--- src/rtl/wb_ccd_seq_pkg.sv ---
// Purpose: shared constants and types for the CCD clock sequencer.
// Latency: n/a (declarations only).
// Backpressure: n/a.
//
// Register byte offsets, CTRL/STATUS bit positions and the FSM state type.
package wb_ccd_seq_pkg;

  localparam logic [7:0] OFF_CTRL   = 8'h00;
  localparam logic [7:0] OFF_STATUS = 8'h04;
  localparam logic [7:0] OFF_DIV    = 8'h08;
  localparam logic [7:0] OFF_LEN    = 8'h0C;
  localparam logic [7:0] OFF_LINES  = 8'h10;
  localparam logic [7:0] OFF_IDLE   = 8'h14;
  localparam logic [7:0] OFF_PAT    = 8'h20;

  localparam int CTRL_EN_BIT      = 0;
  localparam int CTRL_ONESHOT_BIT = 1;

  localparam int STAT_BUSY_BIT  = 0;
  localparam int STAT_DONE_BIT  = 1;
  localparam int STAT_STEP_LSB  = 8;
  localparam int STAT_LINES_LSB = 16;

  typedef enum logic {
    ST_IDLE = 1'b0,
    ST_RUN  = 1'b1
  } state_t;

  // A programmed line count of 0 behaves like 1.
  function automatic logic [15:0] lines_target(input logic [15:0] lines);
    return (lines == 16'd0) ? 16'd1 : lines;
  endfunction

endpackage

--- src/rtl/wb_ccd_seq_step_timer.sv ---
// Purpose: step-duration divider; counts down from div and fires tick at zero.
// Latency: tick is combinational from the count; one step lasts div+1 cycles.
// Backpressure: none; load has priority over counting.
//
// Ports: wb_clk_i/wb_rst_i clock and sync reset, load forces count=div,
// en advances the count, div reload value, tick high while count==0 and en.
module ccd_step_timer #(
  parameter int DIV_W = 16
) (
  input  logic             wb_clk_i,
  input  logic             wb_rst_i,
  input  logic             load,
  input  logic             en,
  input  logic [DIV_W-1:0] div,
  output logic             tick
);

  logic [DIV_W-1:0] cnt;

  assign tick = en && (cnt == '0);

  // Reload samples div live, so a DIV edit lands at the next reload.
  always_ff @(posedge wb_clk_i) begin
    if (wb_rst_i) begin
      cnt <= '0;
    end else if (load) begin
      cnt <= div;
    end else if (en) begin
      if (cnt == '0) cnt <= div;
      else           cnt <= cnt - DIV_W'(1);
    end
  end

endmodule

--- src/rtl/wb_ccd_seq.sv ---
// Purpose: Wishbone-programmable CCD phase-clock sequencer (pattern table, per-step divider).
// Latency: bus ack/read data 1 cycle after access; o_phi follows the step register by 1 cycle.
// Backpressure: never stalls (wbs_sta_o=0); ack is single-cycle and never back-to-back.
//
// Ports: wb_clk_i/wb_rst_i clock and sync active-high reset; wbs_* caravel
// Wishbone slave; i_ext_en hardware enable gated with CTRL.EN; o_phi phase
// outputs (bit0 phi_p, 1 phi_l1, 2 phi_l2, 3 phi_r); o_busy in RUN;
// o_line_done one-cycle pulse per completed line.
module wb_ccd_seq
  import wb_ccd_seq_pkg::*;
#(
  parameter logic [31:0] BASE_ADDRESS = 32'h3000_0000,
  parameter int          N_PHASES     = 4,
  parameter int          STEPS        = 8,
  parameter int          DIV_W        = 16
) (
  input  logic                wb_clk_i,
  input  logic                wb_rst_i,
  input  logic                wbs_cyc_i,
  input  logic                wbs_stb_i,
  input  logic                wbs_we_i,
  input  logic [31:0]         wbs_adr_i,
  input  logic [31:0]         wbs_dat_i,
  output logic                wbs_ack_o,
  output logic                wbs_sta_o,
  output logic [31:0]         wbs_dat_o,
  input  logic                i_ext_en,
  output logic [N_PHASES-1:0] o_phi,
  output logic                o_busy,
  output logic                o_line_done
);

  localparam int          STEP_W    = $clog2(STEPS);
  localparam logic [31:0] WIN_BYTES = 32'(32 + 4 * STEPS);

  // ---------------- state ----------------
  state_t              state;
  logic                ctrl_en;
  logic                ctrl_oneshot;
  logic                done;
  logic [DIV_W-1:0]    div_q;
  logic [STEP_W-1:0]   len_q;
  logic [15:0]         lines_q;
  logic [N_PHASES-1:0] idle_q;
  logic [N_PHASES-1:0] pat_q [STEPS];
  logic [STEP_W-1:0]   step;
  logic [15:0]         line_cnt;

  // ---------------- bus decode ----------------
  logic [31:0]       off;
  logic              in_win;
  logic              acc;
  logic              wr;
  logic [5:0]        word;
  logic [5:0]        pat_word;
  logic [STEP_W-1:0] pat_idx;
  logic              wr_ctrl;
  logic [STEP_W-1:0] len_wr;
  logic [31:0]       rdata;
  logic              unused_bits;

  assign off      = wbs_adr_i - BASE_ADDRESS;
  assign in_win   = (wbs_adr_i >= BASE_ADDRESS) && (off < WIN_BYTES);
  // Gating with the current ack keeps a held strobe from being acked twice in a row.
  assign acc      = wbs_cyc_i && wbs_stb_i && !wbs_ack_o && in_win;
  assign wr       = acc && wbs_we_i;
  assign word     = off[7:2];
  assign pat_word = word - 6'(OFF_PAT[7:2]);
  assign pat_idx  = pat_word[STEP_W-1:0];
  assign wr_ctrl  = wr && (word == OFF_CTRL[7:2]);
  assign wbs_sta_o = 1'b0;

  // LEN is clamped when written, so reads return the value actually in use.
  assign len_wr = ({1'b0, wbs_dat_i[4:0]} >= 6'(STEPS)) ? STEP_W'(STEPS - 1)
                                                        : wbs_dat_i[STEP_W-1:0];

  assign unused_bits = ^{wbs_dat_i, pat_word};

  always_comb begin
    rdata = '0;
    case (word)
      OFF_CTRL[7:2]: begin
        rdata[CTRL_EN_BIT]      = ctrl_en;
        rdata[CTRL_ONESHOT_BIT] = ctrl_oneshot;
      end
      OFF_STATUS[7:2]: begin
        rdata[STAT_BUSY_BIT]                  = (state == ST_RUN);
        rdata[STAT_DONE_BIT]                  = done;
        rdata[STAT_STEP_LSB +: STEP_W]        = step;
        rdata[STAT_LINES_LSB +: 16]           = line_cnt;
      end
      OFF_DIV[7:2]:   rdata[DIV_W-1:0]    = div_q;
      OFF_LEN[7:2]:   rdata[STEP_W-1:0]   = len_q;
      OFF_LINES[7:2]: rdata[15:0]         = lines_q;
      OFF_IDLE[7:2]:  rdata[N_PHASES-1:0] = idle_q;
      default: begin
        if (word >= OFF_PAT[7:2]) rdata[N_PHASES-1:0] = pat_q[pat_idx];
      end
    endcase
  end

  always_ff @(posedge wb_clk_i) begin
    if (wb_rst_i) begin
      wbs_ack_o <= 1'b0;
      wbs_dat_o <= '0;
    end else begin
      wbs_ack_o <= acc;
      wbs_dat_o <= (acc && !wbs_we_i) ? rdata : '0;
    end
  end

  // ---------------- sequencing ----------------
  logic        run_ok;
  logic        tick;
  logic        line_end;
  logic        finish;
  logic        restart_wr;
  logic        timer_load;
  logic [15:0] new_lines;

  assign run_ok     = ctrl_en && i_ext_en;
  // ">=" rather than "==" so a LEN edited below the live step wraps on the next tick.
  assign line_end   = tick && (step >= len_q);
  assign new_lines  = (line_cnt == 16'hFFFF) ? line_cnt : line_cnt + 16'd1;
  assign finish     = (state == ST_RUN) && run_ok && line_end && ctrl_oneshot &&
                      (new_lines == lines_target(lines_q));
  // A CTRL write setting EN in the terminating cycle restarts instead of stopping.
  assign restart_wr = wr_ctrl && wbs_dat_i[CTRL_EN_BIT];
  assign timer_load = ((state == ST_IDLE) && run_ok) || (finish && restart_wr);
  assign o_busy     = (state == ST_RUN);

  ccd_step_timer #(
    .DIV_W (DIV_W)
  ) u_step_timer (
    .wb_clk_i (wb_clk_i),
    .wb_rst_i (wb_rst_i),
    .load     (timer_load),
    .en       (state == ST_RUN),
    .div      (div_q),
    .tick     (tick)
  );

  // Register file and FSM share one process because both own CTRL.EN and done.
  always_ff @(posedge wb_clk_i) begin
    if (wb_rst_i) begin
      state        <= ST_IDLE;
      ctrl_en      <= 1'b0;
      ctrl_oneshot <= 1'b0;
      done         <= 1'b0;
      div_q        <= '0;
      len_q        <= '0;
      lines_q      <= '0;
      idle_q       <= '0;
      step         <= '0;
      line_cnt     <= '0;
      o_phi        <= '0;
      o_line_done  <= 1'b0;
      for (int i = 0; i < STEPS; i++) pat_q[i] <= '0;
    end else begin
      o_line_done <= 1'b0;

      if (wr) begin
        case (word)
          OFF_CTRL[7:2]: begin
            ctrl_en      <= wbs_dat_i[CTRL_EN_BIT];
            ctrl_oneshot <= wbs_dat_i[CTRL_ONESHOT_BIT];
            done         <= 1'b0;
          end
          OFF_DIV[7:2]:   div_q   <= wbs_dat_i[DIV_W-1:0];
          OFF_LEN[7:2]:   len_q   <= len_wr;
          OFF_LINES[7:2]: lines_q <= wbs_dat_i[15:0];
          OFF_IDLE[7:2]:  idle_q  <= wbs_dat_i[N_PHASES-1:0];
          default: begin
            if (word >= OFF_PAT[7:2]) pat_q[pat_idx] <= wbs_dat_i[N_PHASES-1:0];
          end
        endcase
      end

      case (state)
        ST_IDLE: begin
          o_phi <= idle_q;
          if (run_ok) begin
            state    <= ST_RUN;
            step     <= '0;
            line_cnt <= '0;
            done     <= 1'b0;
          end
        end
        ST_RUN: begin
          if (!run_ok) begin
            // Partial line is dropped silently.
            state <= ST_IDLE;
            o_phi <= idle_q;
          end else begin
            o_phi <= pat_q[step];
            if (tick) begin
              if (line_end) begin
                step        <= '0;
                o_line_done <= 1'b1;
                line_cnt    <= new_lines;
                if (finish) begin
                  if (restart_wr) begin
                    line_cnt <= '0;
                    done     <= 1'b0;
                  end else begin
                    state   <= ST_IDLE;
                    ctrl_en <= 1'b0;
                    done    <= 1'b1;
                    o_phi   <= idle_q;
                  end
                end
              end else begin
                step <= step + STEP_W'(1);
              end
            end
          end
        end
        default: state <= ST_IDLE;
      endcase
    end
  end

endmodule

--- config.mk ---
export PLATFORM = asap7
export DESIGN_NAME = wb_ccd_seq
export DESIGN_NICKNAME = d
export VERILOG_FILES = /design/src/rtl/wb_ccd_seq_pkg.sv /design/src/rtl/wb_ccd_seq_step_timer.sv /design/src/rtl/wb_ccd_seq.sv
export SDC_FILE = /design/constraint.sdc
export NUM_CORES = 1
export LEC_CHECK = 0
export BUFFER_PORTS_ARGS = -buffer_cell BUFx2_ASAP7_75t_R
export CAP_MARGIN = 20
export CORE_MARGIN = 3
export CORE_UTILIZATION = 50
export CORNER = TC
export CTS_CLUSTER_DIAMETER = 20
export DETAILED_ROUTE_END_ITERATION = 10
export GPL_ROUTABILITY_DRIVEN = 0
export GPL_TIMING_DRIVEN = 0
export PLACE_DENSITY = 0.75
export SYNTH_ARGS = -nofsm -noshare
export SYNTH_HDL_FRONTEND = slang
export SYNTH_HIERARCHICAL = 1
export SYNTH_MINIMUM_KEEP_SIZE = 0
export SYNTH_SLANG_ARGS = --single-unit
--- constraint.sdc ---
# times in ps, capacitances in fF
create_clock -name wb_clk_i -period 835 [get_ports wb_clk_i]
set_input_delay 41.75 -clock wb_clk_i [delete_from_list [all_inputs] [get_ports wb_clk_i]]
set_output_delay 41.75 -clock wb_clk_i [all_outputs]
set_load 0.5 [all_outputs]
==> results of run 1 <==
layer usage:
metal / part of all wire, % / vias to the layer above / wire length [um] / GRT usage, %
M5: 5.8 / 8 / 164 / 2.712
M7: 0 / - / 0 / 0
M4: 9.8 / 133 / 279 / 1.938
M1: - / 3574 / - / -
M6: 0 / 6 / 0 / 0
M2: 35 / 4810 / 1004 / 15.66
M3: 49 / 557 / 1394 / 14.84
worst min path at each step:
stage                                 endpoint  slack, ps  cells after the start
after floorplan                      wbs_ack_o         59                      2
after global placement    u_step_timer/cnt[12]         66                      1
after detailed placement  u_step_timer/cnt[12]         67                      1
after CTS                                 done          2                      3
after global routing       u_step_timer/cnt[2]        0.5                      3
final                      u_step_timer/cnt[2]          3                      3
per-stage QoR:
step / cell area [um2] / cells / utilization, % / setup WS, ps / total power [W]
after floorplan: 120.8 / 961 / - / 244.2 / 0.0002339
after global placement: 130.7 / 1164 / 55.79 / 179.3 / 0.0002417
after detailed placement: 130.7 / 1164 / 55.79 / 176.5 / 0.0002417
after CTS: 138.2 / 1212 / 58.98 / 177.5 / 0.0004414
after global routing: 138.2 / 1212 / 58.98 / 154.0 / 0.0004484
final: 138.2 / 1212 / 58.98 / 173.7 / 0.0004403
worst register-to-register path: stages (launching register included):
cell      delay (ps)
DFFHQNx1          69
AND3x1            35
BUFx6f            22
AND4x2            47
AND3x1            36
AND2x2            31
INVx1             16
OR4x1             39
AOI211x1          17
AND5x1            40
AND5x2            58
AO32x1            40
BUFx2             37
OR2x2             29
BUFx2             35
AND2x2            45
AND3x1            29
AO221x1           20
power by group:
part | internal, W | switching (W) | leakage [nW]
Clock | 0.000103 | 0.000102 | 7.51
Combinational | 0.00000927 | 0.0000120 | 99.5
Sequential | 0.000214 | 0.0000000000000418 | 33.0
sequential cells by signal, indices dropped and copies added (netlist names), named ones only:
signal            cells
ctrl_en               1
ctrl_oneshot          1
div_q                16
done                  1
idle_q                4
len_q                 3
line_cnt             16
lines_q              16
o_busy                1
o_line_done           1
o_phi                 4
pat_q                32
step                  3
u_step_timer/cnt     16
wbs_ack_o             1
wbs_dat_o            32
cell usage in the layout, fill, tap and decap left out, types with 3 or more instances in the layout:
| master | n |
|---|---|
| AOI21x1 | 16 |
| OA21x2 | 46 |
| OA222x2 | 6 |
| NOR2x1 | 61 |
| OR3x1 | 39 |
| AO221x1 | 4 |
| OR2x2 | 25 |
| AND5x1 | 5 |
| OAI21x1 | 43 |
| AO32x1 | 10 |
| CKINVDCx6p67 | 3 |
| NAND2x1 | 83 |
| AND3x1 | 25 |
| BUFx10 | 17 |
| INVx6 | 5 |
| OR4x1 | 20 |
| OR5x1 | 6 |
| AND2x2 | 21 |
| AND4x1 | 12 |
| AO21x1 | 37 |
| BUFx2 | 174 |
| BUFx6f | 6 |
| OA22x2 | 14 |
| DFFHQNx1 | 151 |
| XNOR2x2 | 10 |
| XOR2x2 | 5 |
| INVx1 | 125 |
| OA211x2 | 79 |
| AOI211x1 | 20 |
layout make-up:
class	instances	area share (%)
buffer	76	4.504
inverter	125	3.956
tap	112	2.363
clock buffer	19	2.669
multi-input combinational	608	47.08
clock inverter	13	1.899
timing repair buffer	107	5.643
tie	1	0.03165
sequential	151	31.86
cell usage after synthesis (20+ instances only):
| master | n | area share [%] |
|---|---|---|
| OR4x1 | 20 | 1.7 |
| AND3x1 | 25 | 1.8 |
| AOI211x1 | 20 | 2.9 |
| DFFHQNx1 | 151 | 36 |
| OA211x2 | 79 | 7.6 |
| OR2x2 | 25 | 1.8 |
| OAI21x1 | 43 | 4.2 |
| OR3x1 | 39 | 2.8 |
| INVx1 | 125 | 4.5 |
| AND2x2 | 21 | 1.5 |
| NOR2x1 | 61 | 4.4 |
| AO21x1 | 37 | 2.7 |
| OA21x2 | 46 | 3.9 |
| BUFx2 | 67 | 4.0 |
| NAND2x1 | 83 | 6.0 |
cell families after synthesis:
logic type / synth area share (%)
xor+xnor: 2.136
compound gates: 27.87
flops: 36.44
simple gates: 23.62
other cells: 0.03620
buf+inv: 9.677
fa+ha+maj: 0.2172
==> run_results.csv, run 1 <==
group,metric,value,unit
timing,worst_pin_slew,73.03,ps
timing,rsz0062_at_grt,"no",
grt,gr-total-overflow,0,
final_layout,diodes,0,
drt,drt_iter0_markers,219,
timing,skew,8.512,ps
job,drv_cap,0,
worst_setup_path,arrival,733,ps
cts,clk_latency,89,ps
synthesis,yosysWarnings,33,
floorplanning,die_h,21.55,um
worst_setup_path,end_kind,"register",
final_layout,area_growth,14.38,%
worst_setup_path,path_depth,17,
placed_design,port_buffers,91,
worst_setup_path,critPathMaxFanout,10,
synthesis,async_flop_share,0,%
timing,slew_violations,0,
grt,grt_pass1_wl,4.287,mm
final_layout,fill_cells,1252,
synthesis,syn_avg_cell_area,0.1257,um2
grt,grt_pass1_vias,8063,
worst_setup_path,startpoint,"u_step_timer/cnt[0]",
floorplanning,dieArea,464.2,um2
timing,fin_tns_setup,0,ps
synthesis,synth_nets,1031,
power_and_ir_drop,p_per_area,3186,nW/um2
floorplanning,io_pins,110,
cts,clockBufferDepth,2,
timing,hold_viol,0,
cts,clkSinkCount,151,
final_layout,final_layout_size_suffix_gt1_share,39.45,%
synthesis,syn-instance-count,961,
synthesis,synth_cell_types,46,
timing,max_freq,1512,MHz
drt,drt.antenna.violating_nets,0,
floorplanning,die_w,21.55,um
floorplanning,rows,56,
power_and_ir_drop,p_leak,140.1,nW
timing,fin_crit,661.3,ps
drt,routedWlPerCell,2.347,um
worst_setup_path,critPathMostFrequentCell,"AND3x1",
worst_setup_path,max_stage_delay,69,ps
power_and_ir_drop,max-vdd-ir-drop,2187,uV
synthesis,seq_area_frac_synth,36.44,%
grt,grt_max_degree,17,
worst_setup_path,worstPathCellList,"AND3x1, BUFx6f, AND4x2, AND3x1, AND2x2, INVx1, OR4x1, AOI211x1, AND5x1, AND5x2, AO32x1, BUFx2, OR2x2, BUFx2, AND2x2, AND3x1, AO221x1",
worst_setup_path,cp.required,907,ps
cts,cts_setup_buffers,0,
synthesis,yosys_register_bits,151,
placed_design,hpwl,2.211,mm
worst_setup_path,rrSetupSlack,174,ps
worst_setup_path,critPathLaunchType,"register",
worst_setup_path,crit_type,"reg -> reg",
worst_hold_path,hold_path.startpoint,"wb_rst_i",
drt,num_vias,9088,
worst_setup_path,crit_slowest_cell,"DFFHQNx1",
cts,cts_made_buffers,17,
worst_setup_path,r2r-end,"u_step_timer/cnt[7]",
timing,relSlewSlack,77.18,%
cts,cts.clk_slew.worst_paths,18,ps
final_layout,final_net_count,1157,
synthesis,synth-main-ff-cell,"DFFHQNx1",
final_layout,seq_area,44.03,um2
timing,finalCritPeriodShare,79.20,%
worst_hold_path,min_path_type,"in -> reg",
drt,vias_per_cell,7.498,
cts,root_buffer,"BUFx4",
floorplanning,core_region_area,234.3,um2
timing,holdWs,2.907,ps
worst_setup_path,worstSetupEndpoint,"u_step_timer/cnt[7]",
run_status,status,"finished, final reports clean",
drt,first_pass_iters,4,
timing,setup_violations,0,
drt,routed_wl,2.844,mm
floorplanning,start_util,51.57,%
cts,hold_buffers,16,
worst_setup_path,reg2reg_from,"u_step_timer/cnt[0]",
cts,cts_tree,"done",
final_layout,multi_input_area,65.07,um2
synthesis,netlist_area,120.8,um2
cts,htree_levels,4,
worst_setup_path,worst-r2r-cell-count,17,
cts,cts_resized,0,
worst_setup_path,crit_family,"simple AND/OR/NAND/NOR gates",
worst_setup_path,cp.buffers_inverters,4,
grt,grt_usage,7.255,%
drt,drc,0,
Note: power is estimated with default switching activity, not from simulation.
==> run 2, diff against run 1 <==
- PLACE_DENSITY: 0.75 -> 0.77
- clock period: 835 -> 571 ps (I/O delays scaled with it)
==> run 2 against run 1 <==
Register-to-register slack got worse by 160 ps. Clock skew fell by 2.7 ps. Die area did not move. Setup slack got worse by 160 ps. Hold slack improved by 1.8 ps. Clock power rose by 51%. Utilization rose by 0.86 points. Critical path depth fell by 1. First-iteration DRC count fell by 1.8%. Global-route usage rose by 0.11 points. Critical path type unchanged. Critical endpoint unchanged. Largest power group unchanged.
==> run_results.csv, run 2 (same netlist as run 1, synthesis figures left out) <==
group,metric,value,unit
cts,cts_tree,"done",
timing,setup_slack,10.12,ps
worst_setup_path,arrival,634,ps
grt,grt_pass1_wl,4.370,mm
drt,num_vias,9305,
floorplanning,core_region_area,234.3,um2
worst_setup_path,r2r-end,"u_step_timer/cnt[7]",
floorplanning,rows,56,
power_and_ir_drop,share_clk_of_total_power,47.2,%
worst_hold_path,hold_path.startpoint,"wbs_adr_i[18]",
drt,drt.antenna.violating_nets,0,
job,drv_cap,0,
floorplanning,die_h,21.55,um
timing,setup_violations,0,
worst_setup_path,crit_type,"reg -> reg",
cts,cts_made_buffers,17,
timing,finalCritPeriodShare,98.23,%
worst_setup_path,critPathLaunchType,"register",
power_and_ir_drop,pwr-share-comb,5.1,%
worst_setup_path,reg2reg_from,"u_step_timer/cnt[0]",
cts,cts.clk_slew.worst_paths,19,ps
grt,grt_usage,7.361,%
power_and_ir_drop,max-vdd-ir-drop,2329,uV
timing,relSlewSlack,79.06,%
final_layout,final_area,140.2,um2
timing,hold_viol,0,
final_layout,final_net_count,1182,
final_layout,area_growth,16.05,%
drt,vias_per_cell,7.522,
power_and_ir_drop,sequentialPowerShare,47.7,%
drt,drc,0,
placed_design,placement.cell_area,130.8,um2
worst_setup_path,worst-r2r-cell-count,16,
run_status,status,"finished, final reports clean",
cts,clk_latency,87,ps
grt,grt_max_degree,17,
placed_design,hpwl,2.236,mm
worst_hold_path,min_path_type,"in -> reg",
power_and_ir_drop,p_leak,144.1,nW
worst_setup_path,critPathMaxFanout,10,
cts,clockBufferDepth,2,
power_and_ir_drop,intPower,0.0004877,W
floorplanning,start_util,51.57,%
drt,drt_iter0_markers,215,
worst_setup_path,cp.required,644,ps
floorplanning,die_w,21.55,um
final_layout,final_common_cell,"BUFx2",
timing,rsz0062_at_grt,"no",
drt,routedWlPerCell,2.350,um
drt,routed_wl,2.907,mm
worst_hold_path,min_to,"wbs_ack_o",
timing,slew_violations,0,
power_and_ir_drop,switching_share,25.57,%
floorplanning,io_pins,110,
cts,htree_levels,4,
timing,fin_crit,560.9,ps
final_layout,final_cell_mix,"BUFx2 (190), DFFHQNx1 (151), INVx1 (124)",
placed_design,dp_slack,-55.31,ps
worst_hold_path,holdPathStages,4,
cts,root_buffer,"BUFx4",
drt,first_pass_iters,4,
worst_setup_path,end_kind,"register",
power_and_ir_drop,p_total,0.0006555,W
grt,grt_pass1_vias,8257,
final_layout,fin_util,59.84,%
timing,max_freq,1783,MHz
power_and_ir_drop,p_switching,0.0001676,W
worst_setup_path,rrSetupSlack,10,ps
final_layout,fill_cells,1183,
floorplanning,dieArea,464.2,um2
timing,worst_pin_slew,67.00,ps
timing,skew,5.806,ps
power_and_ir_drop,p_per_area,4674,nW/um2
cts,clkSinkCount,151,
final_layout,final_layout_size_suffix_gt1_share,40.98,%
placed_design,port_buffers,91,
final_layout,diodes,0,
grt,gr-total-overflow,0,
final_layout,reg_top3,"pat_q x32, wbs_dat_o x32",
-- run 2: changes by cell type in the layout (fill, tap and decap cells not counted), sizes merged --
cell / previous run / this run
CKINVDC: 5 / 3
BUF: 202 / 227
INV: 133 / 135
-- run 2: critical path, cell delays in order (launching register included) --
cell and delay [ps]:
DFFHQNx1 58, AND3x1 31, BUFx6f 23, AND4x2 45
AND3x2 36, AND2x2 29, INVx1 14, OR4x1 39
AOI211x1 17, AND5x1 41, AND5x2 37, AO32x1 37
BUFx6f 27, AO21x2 27, BUFx4f 30, AND3x1 27
AO221x1 20
-- run 2: area by class of cell --
| class | instances | area (um2) | share of cell area (%) |
|---|---|---|---|
| Sequential cell | 151 | 44.03 | 31.40 |
| Timing Repair Buffer | 133 | 9.812 | 6.997 |
| Tap cell | 112 | 3.266 | 2.329 |
| Buffer | 75 | 6.255 | 4.460 |
| Multi-Input combinational cell | 608 | 65.23 | 46.52 |
| Clock buffer | 19 | 3.922 | 2.797 |
| Tie cell | 1 | 0.04374 | 0.03119 |
| Clock inverter | 13 | 2.187 | 1.560 |
| Inverter | 125 | 5.482 | 3.909 |
-- run 2: power groups by stage --
stage | Sequential (W) | Clock [W] | Combinational (W)
2_1_floorplan | 0.000324 | 0 | 0.0000177
3_3_place_gp | 0.000324 | 0 | 0.0000291
3_5_place_dp | 0.000324 | 0 | 0.0000292
4_1_cts | 0.000313 | 0.000310 | 0.0000333
5_1_grt | 0.000312 | 0.000320 | 0.0000349
6_report | 0.000313 | 0.000309 | 0.0000335
-- run 2: worst max path at each step --
stage	end	slack [ps]	depth (start not counted)	from
floorplan	u_step_timer/cnt[7]	3	17	u_step_timer/cnt[0]
global placement	u_step_timer/cnt[7]	-54	16	o_busy
detailed placement	u_step_timer/cnt[7]	-55	17	u_step_timer/cnt[0]
CTS	u_step_timer/cnt[7]	0.8	17	u_step_timer/cnt[0]
global route	u_step_timer/cnt[12]	2	16	u_step_timer/cnt[0]
finish	u_step_timer/cnt[7]	10	16	u_step_timer/cnt[0]
-- run 2: timing repair --
item                                   4_1_cts  5_1_grt
setup endpoints to repair                   15        3
hold buffers                                34        0
pin swaps                                    0        2
resized for setup                            4        2
endpoints found under the hold margin       37        0
gates cloned                                 0        0
setup buffers                                8        0
-- run 2: layer usage --
metal	wire (um)	track usage [%]	part of all wire, %
M2	1001	15.62	34
M3	1457	15.27	50
M4	289	2.014	9.9
M5	158	2.737	5.4
M6	0	0	0
M7	0	0	0
-- run 2: metrics by stage --
step,instances,hold WS (ps),setup TNS [ps]
final,1237,4.729,0
after global routing,1237,3.007,0
after CTS,1238,2.497,0
after detailed placement,1164,66.59,-471.2
after global placement,1164,66.80,-454.8
after floorplan,961,45.67,0
==> run 3, diff against run 2 <==
- ABC_AREA: unset -> 0
- CELL_PAD_IN_SITES_DETAIL_PLACEMENT: unset -> 2
- CELL_PAD_IN_SITES_GLOBAL_PLACEMENT: unset -> 2
- CORE_UTILIZATION: 50 -> 35
- PLACE_DENSITY: 0.77 -> 0.82
==> run 3 against run 2 <==
Power up 3.4%. Hold slack better by 1.7 ps. Die area up 30%. Sequential power about the same. Clock power up 7.1%. Global-route usage down 0.55 points. Clock skew up 2.7 ps. Combinational power up 2%. Non-clock buffer count up 12. Fmax up 0.39%. Register-to-register slack better by 2 ps. Largest cell class unchanged. Largest power group is now clock.
==> run_results.csv, run 3 (same netlist as run 1, synthesis figures left out) <==
group,metric,value,unit
run_status,status,"finished, final reports clean",
worst_setup_path,reg2reg_from,"u_step_timer/cnt[0]",
worst_setup_path,worst-r2r-cell-count,16,
timing,max_freq,1790,MHz
placed_design,port_buffers,91,
timing,holdWs,6.428,ps
worst_setup_path,crit_family,"simple AND/OR/NAND/NOR gates",
final_layout,final_common_cell,"BUFx2",
final_layout,fill_cells,2107,
drt,vias_per_cell,7.402,
worst_setup_path,rrSetupSlack,12,ps
cts,clkSinkCount,151,
timing,fin_tns_setup,0,ps
floorplanning,core_region_area,335.1,um2
cts,cts_tree,"done",
power_and_ir_drop,pwr-share-comb,5.1,%
worst_setup_path,cp.required,643,ps
grt,grt_pass1_vias,9132,
worst_setup_path,end_kind,"register",
cts,clockBufferDepth,2,
drt,routed_wl,3.489,mm
floorplanning,dieArea,604.2,um2
power_and_ir_drop,max-vdd-ir-drop,2014,uV
timing,slew_violations,0,
final_layout,final_cell_mix,"BUFx2 (191), DFFHQNx1 (149), INVx1 (124)",
grt,grt_usage,6.809,%
cts,root_buffer,"BUFx4",
drt,top_layer,"M5",
timing,rsz0062_at_grt,"no",
timing,worst_pin_slew,67.08,ps
grt,gr-total-overflow,0,
timing,relSlewSlack,79.04,%
final_layout,diodes,0,
drt,wl_m2,1.392,mm
final_layout,area_growth,18.12,%
worst_setup_path,critPathMaxFanout,9,
floorplanning,io_pins,110,
worst_setup_path,crit_type,"reg -> reg",
drt,routedWlPerCell,2.747,um
worst_setup_path,cp.buffers_inverters,3,
final_layout,reg_top3,"pat_q x32, wbs_dat_o x32",
drt,drt_iter0_markers,228,
worst_hold_path,hold_path.startpoint,"wbs_dat_i[12]",
drt,drc,0,
timing,skew,8.478,ps
floorplanning,die_h,24.58,um
power_and_ir_drop,p_switching,0.0001622,W
grt,grt_max_degree,17,
drt,first_pass_iters,3,
power_and_ir_drop,p_per_area,4750,nW/um2
cts,clk_latency,90,ps
cts,cts.clk_slew.worst_paths,18,ps
placed_design,hpwl,2.625,mm
final_layout,final_layout_size_suffix_gt1_share,41.73,%
worst_setup_path,path_depth,16,
floorplanning,start_util,36.06,%
drt,wl_m3,1.750,mm
worst_hold_path,min_to,"lines_q[12]",
power_and_ir_drop,share_clk_of_total_power,48.8,%
floorplanning,rows,67,
worst_setup_path,r2r-end,"u_step_timer/cnt[7]",
power_and_ir_drop,intPower,0.0005157,W
grt,grt_pass1_wl,5.214,mm
worst_setup_path,arrival,631,ps
floorplanning,die_w,24.58,um
timing,hold_viol,0,
worst_hold_path,min_path_type,"in -> reg",
cts,cts_made_buffers,17,
worst_setup_path,critPathLaunchType,"register",
worst_setup_path,crit_slowest_cell,"DFFHQNx1",
final_layout,final_net_count,1194,
drt,drt.antenna.violating_nets,0,
power_and_ir_drop,p_leak,147.8,nW
worst_setup_path,worstPathCellList,"AND3x1, BUFx6f, AND4x2, AND3x4, AND2x4, INVx1, OR4x1, AOI211x1, AND5x1, AND5x2, AO32x1, BUFx6f, OR2x6, AND2x4, AND3x1, AO221x1",
job,drv_cap,0,
timing,fin_crit,558.7,ps
timing,setup_violations,0,
worst_hold_path,holdPathStages,4,
power_and_ir_drop,switching_share,23.93,%
cts,htree_levels,4,
power_and_ir_drop,sequentialPowerShare,46.2,%
drt,wl_m4,203,um
worst_setup_path,max_stage_delay,67,ps
drt,num_vias,9401,
timing,finalCritPeriodShare,97.85,%
run 3: changes by cell type in the layout (fill, tap and decap cells not counted), sizes merged:
cell     change
BUF         +13
INV          -3
CKINVDC      +1
run 3: layout make-up:
type | instances | area [um2] | area share, %
buffer | 75 | 6.299 | 4.413
clock buffer | 20 | 4.680 | 3.279
clock inverter | 11 | 2.041 | 1.430
inverter | 125 | 5.482 | 3.841
multi-input combinational | 608 | 65.39 | 45.81
sequential | 151 | 44.06 | 30.87
tap | 134 | 3.907 | 2.737
tie | 1 | 0.04374 | 0.03064
timing repair buffer | 145 | 10.83 | 7.589
run 3: routing by layer:
| metal | vias up | GRT usage [%] |
|---|---|---|
| M3 | 390 | 14.27 |
| M7 | - | 0 |
| M1 | 3646 | - |
| M4 | 101 | 1.730 |
| M6 | 0 | 0 |
| M2 | 5264 | 14.67 |
| M5 | 0 | 2.138 |
run 3: timing repair:
action,4_1_cts,5_1_grt
hold endpoints to repair,42,0
hold buffers,35,0
cloned,0,2
gates resized for setup,7,5
endpoints found under the setup margin,16,9
setup buffers,2,15
pin swaps,3,6
run 3: how the worst max path moves through the flow:
stage | start | to | slack (ps)
CTS | line_cnt[2] | u_step_timer/cnt[11] | 5
detailed placement | u_step_timer/cnt[0] | u_step_timer/cnt[7] | -71
floorplan | u_step_timer/cnt[0] | u_step_timer/cnt[7] | 3
global placement | o_busy | u_step_timer/cnt[7] | -71
global route | u_step_timer/cnt[0] | u_step_timer/cnt[7] | 2
finish | u_step_timer/cnt[0] | u_step_timer/cnt[7] | 12
run 3: per-stage QoR:
stage	total power [W]	cell area, um2	utilization (%)	setup slack, ps	cells
after global routing	0.0006919	142.7	42.60	1.852	1270
after detailed placement	0.0003546	131.5	39.23	-70.91	1186
after floorplan	0.0003420	120.9	-	3.132	961
final	0.0006781	142.7	42.60	12.28	1270
after CTS	0.0006813	141.2	42.13	5.239	1253
after global placement	0.0003543	131.5	39.23	-71.22	1186
run 3: worst reg2reg max path, stage delays in order, from the launching register on:
cell,delay [ps]
DFFHQNx1,67
AND3x1,34
BUFx6f,23
AND4x2,41
AND3x4,31
AND2x4,23
INVx1,14
OR4x1,39
AOI211x1,17
AND5x1,40
AND5x2,38
AO32x1,42
BUFx6f,29
OR2x6,28
AND2x4,29
AND3x1,28
AO221x1,21
run 3: power groups by stage:
stage          Sequential [W]  Combinational (W)  Clock (W)
2_1_floorplan        0.000324          0.0000177          0
3_3_place_gp         0.000324          0.0000300          0
3_5_place_dp         0.000324          0.0000302          0
4_1_cts              0.000313          0.0000344   0.000334
5_1_grt              0.000312          0.0000361   0.000343
6_report             0.000313          0.0000343   0.000331
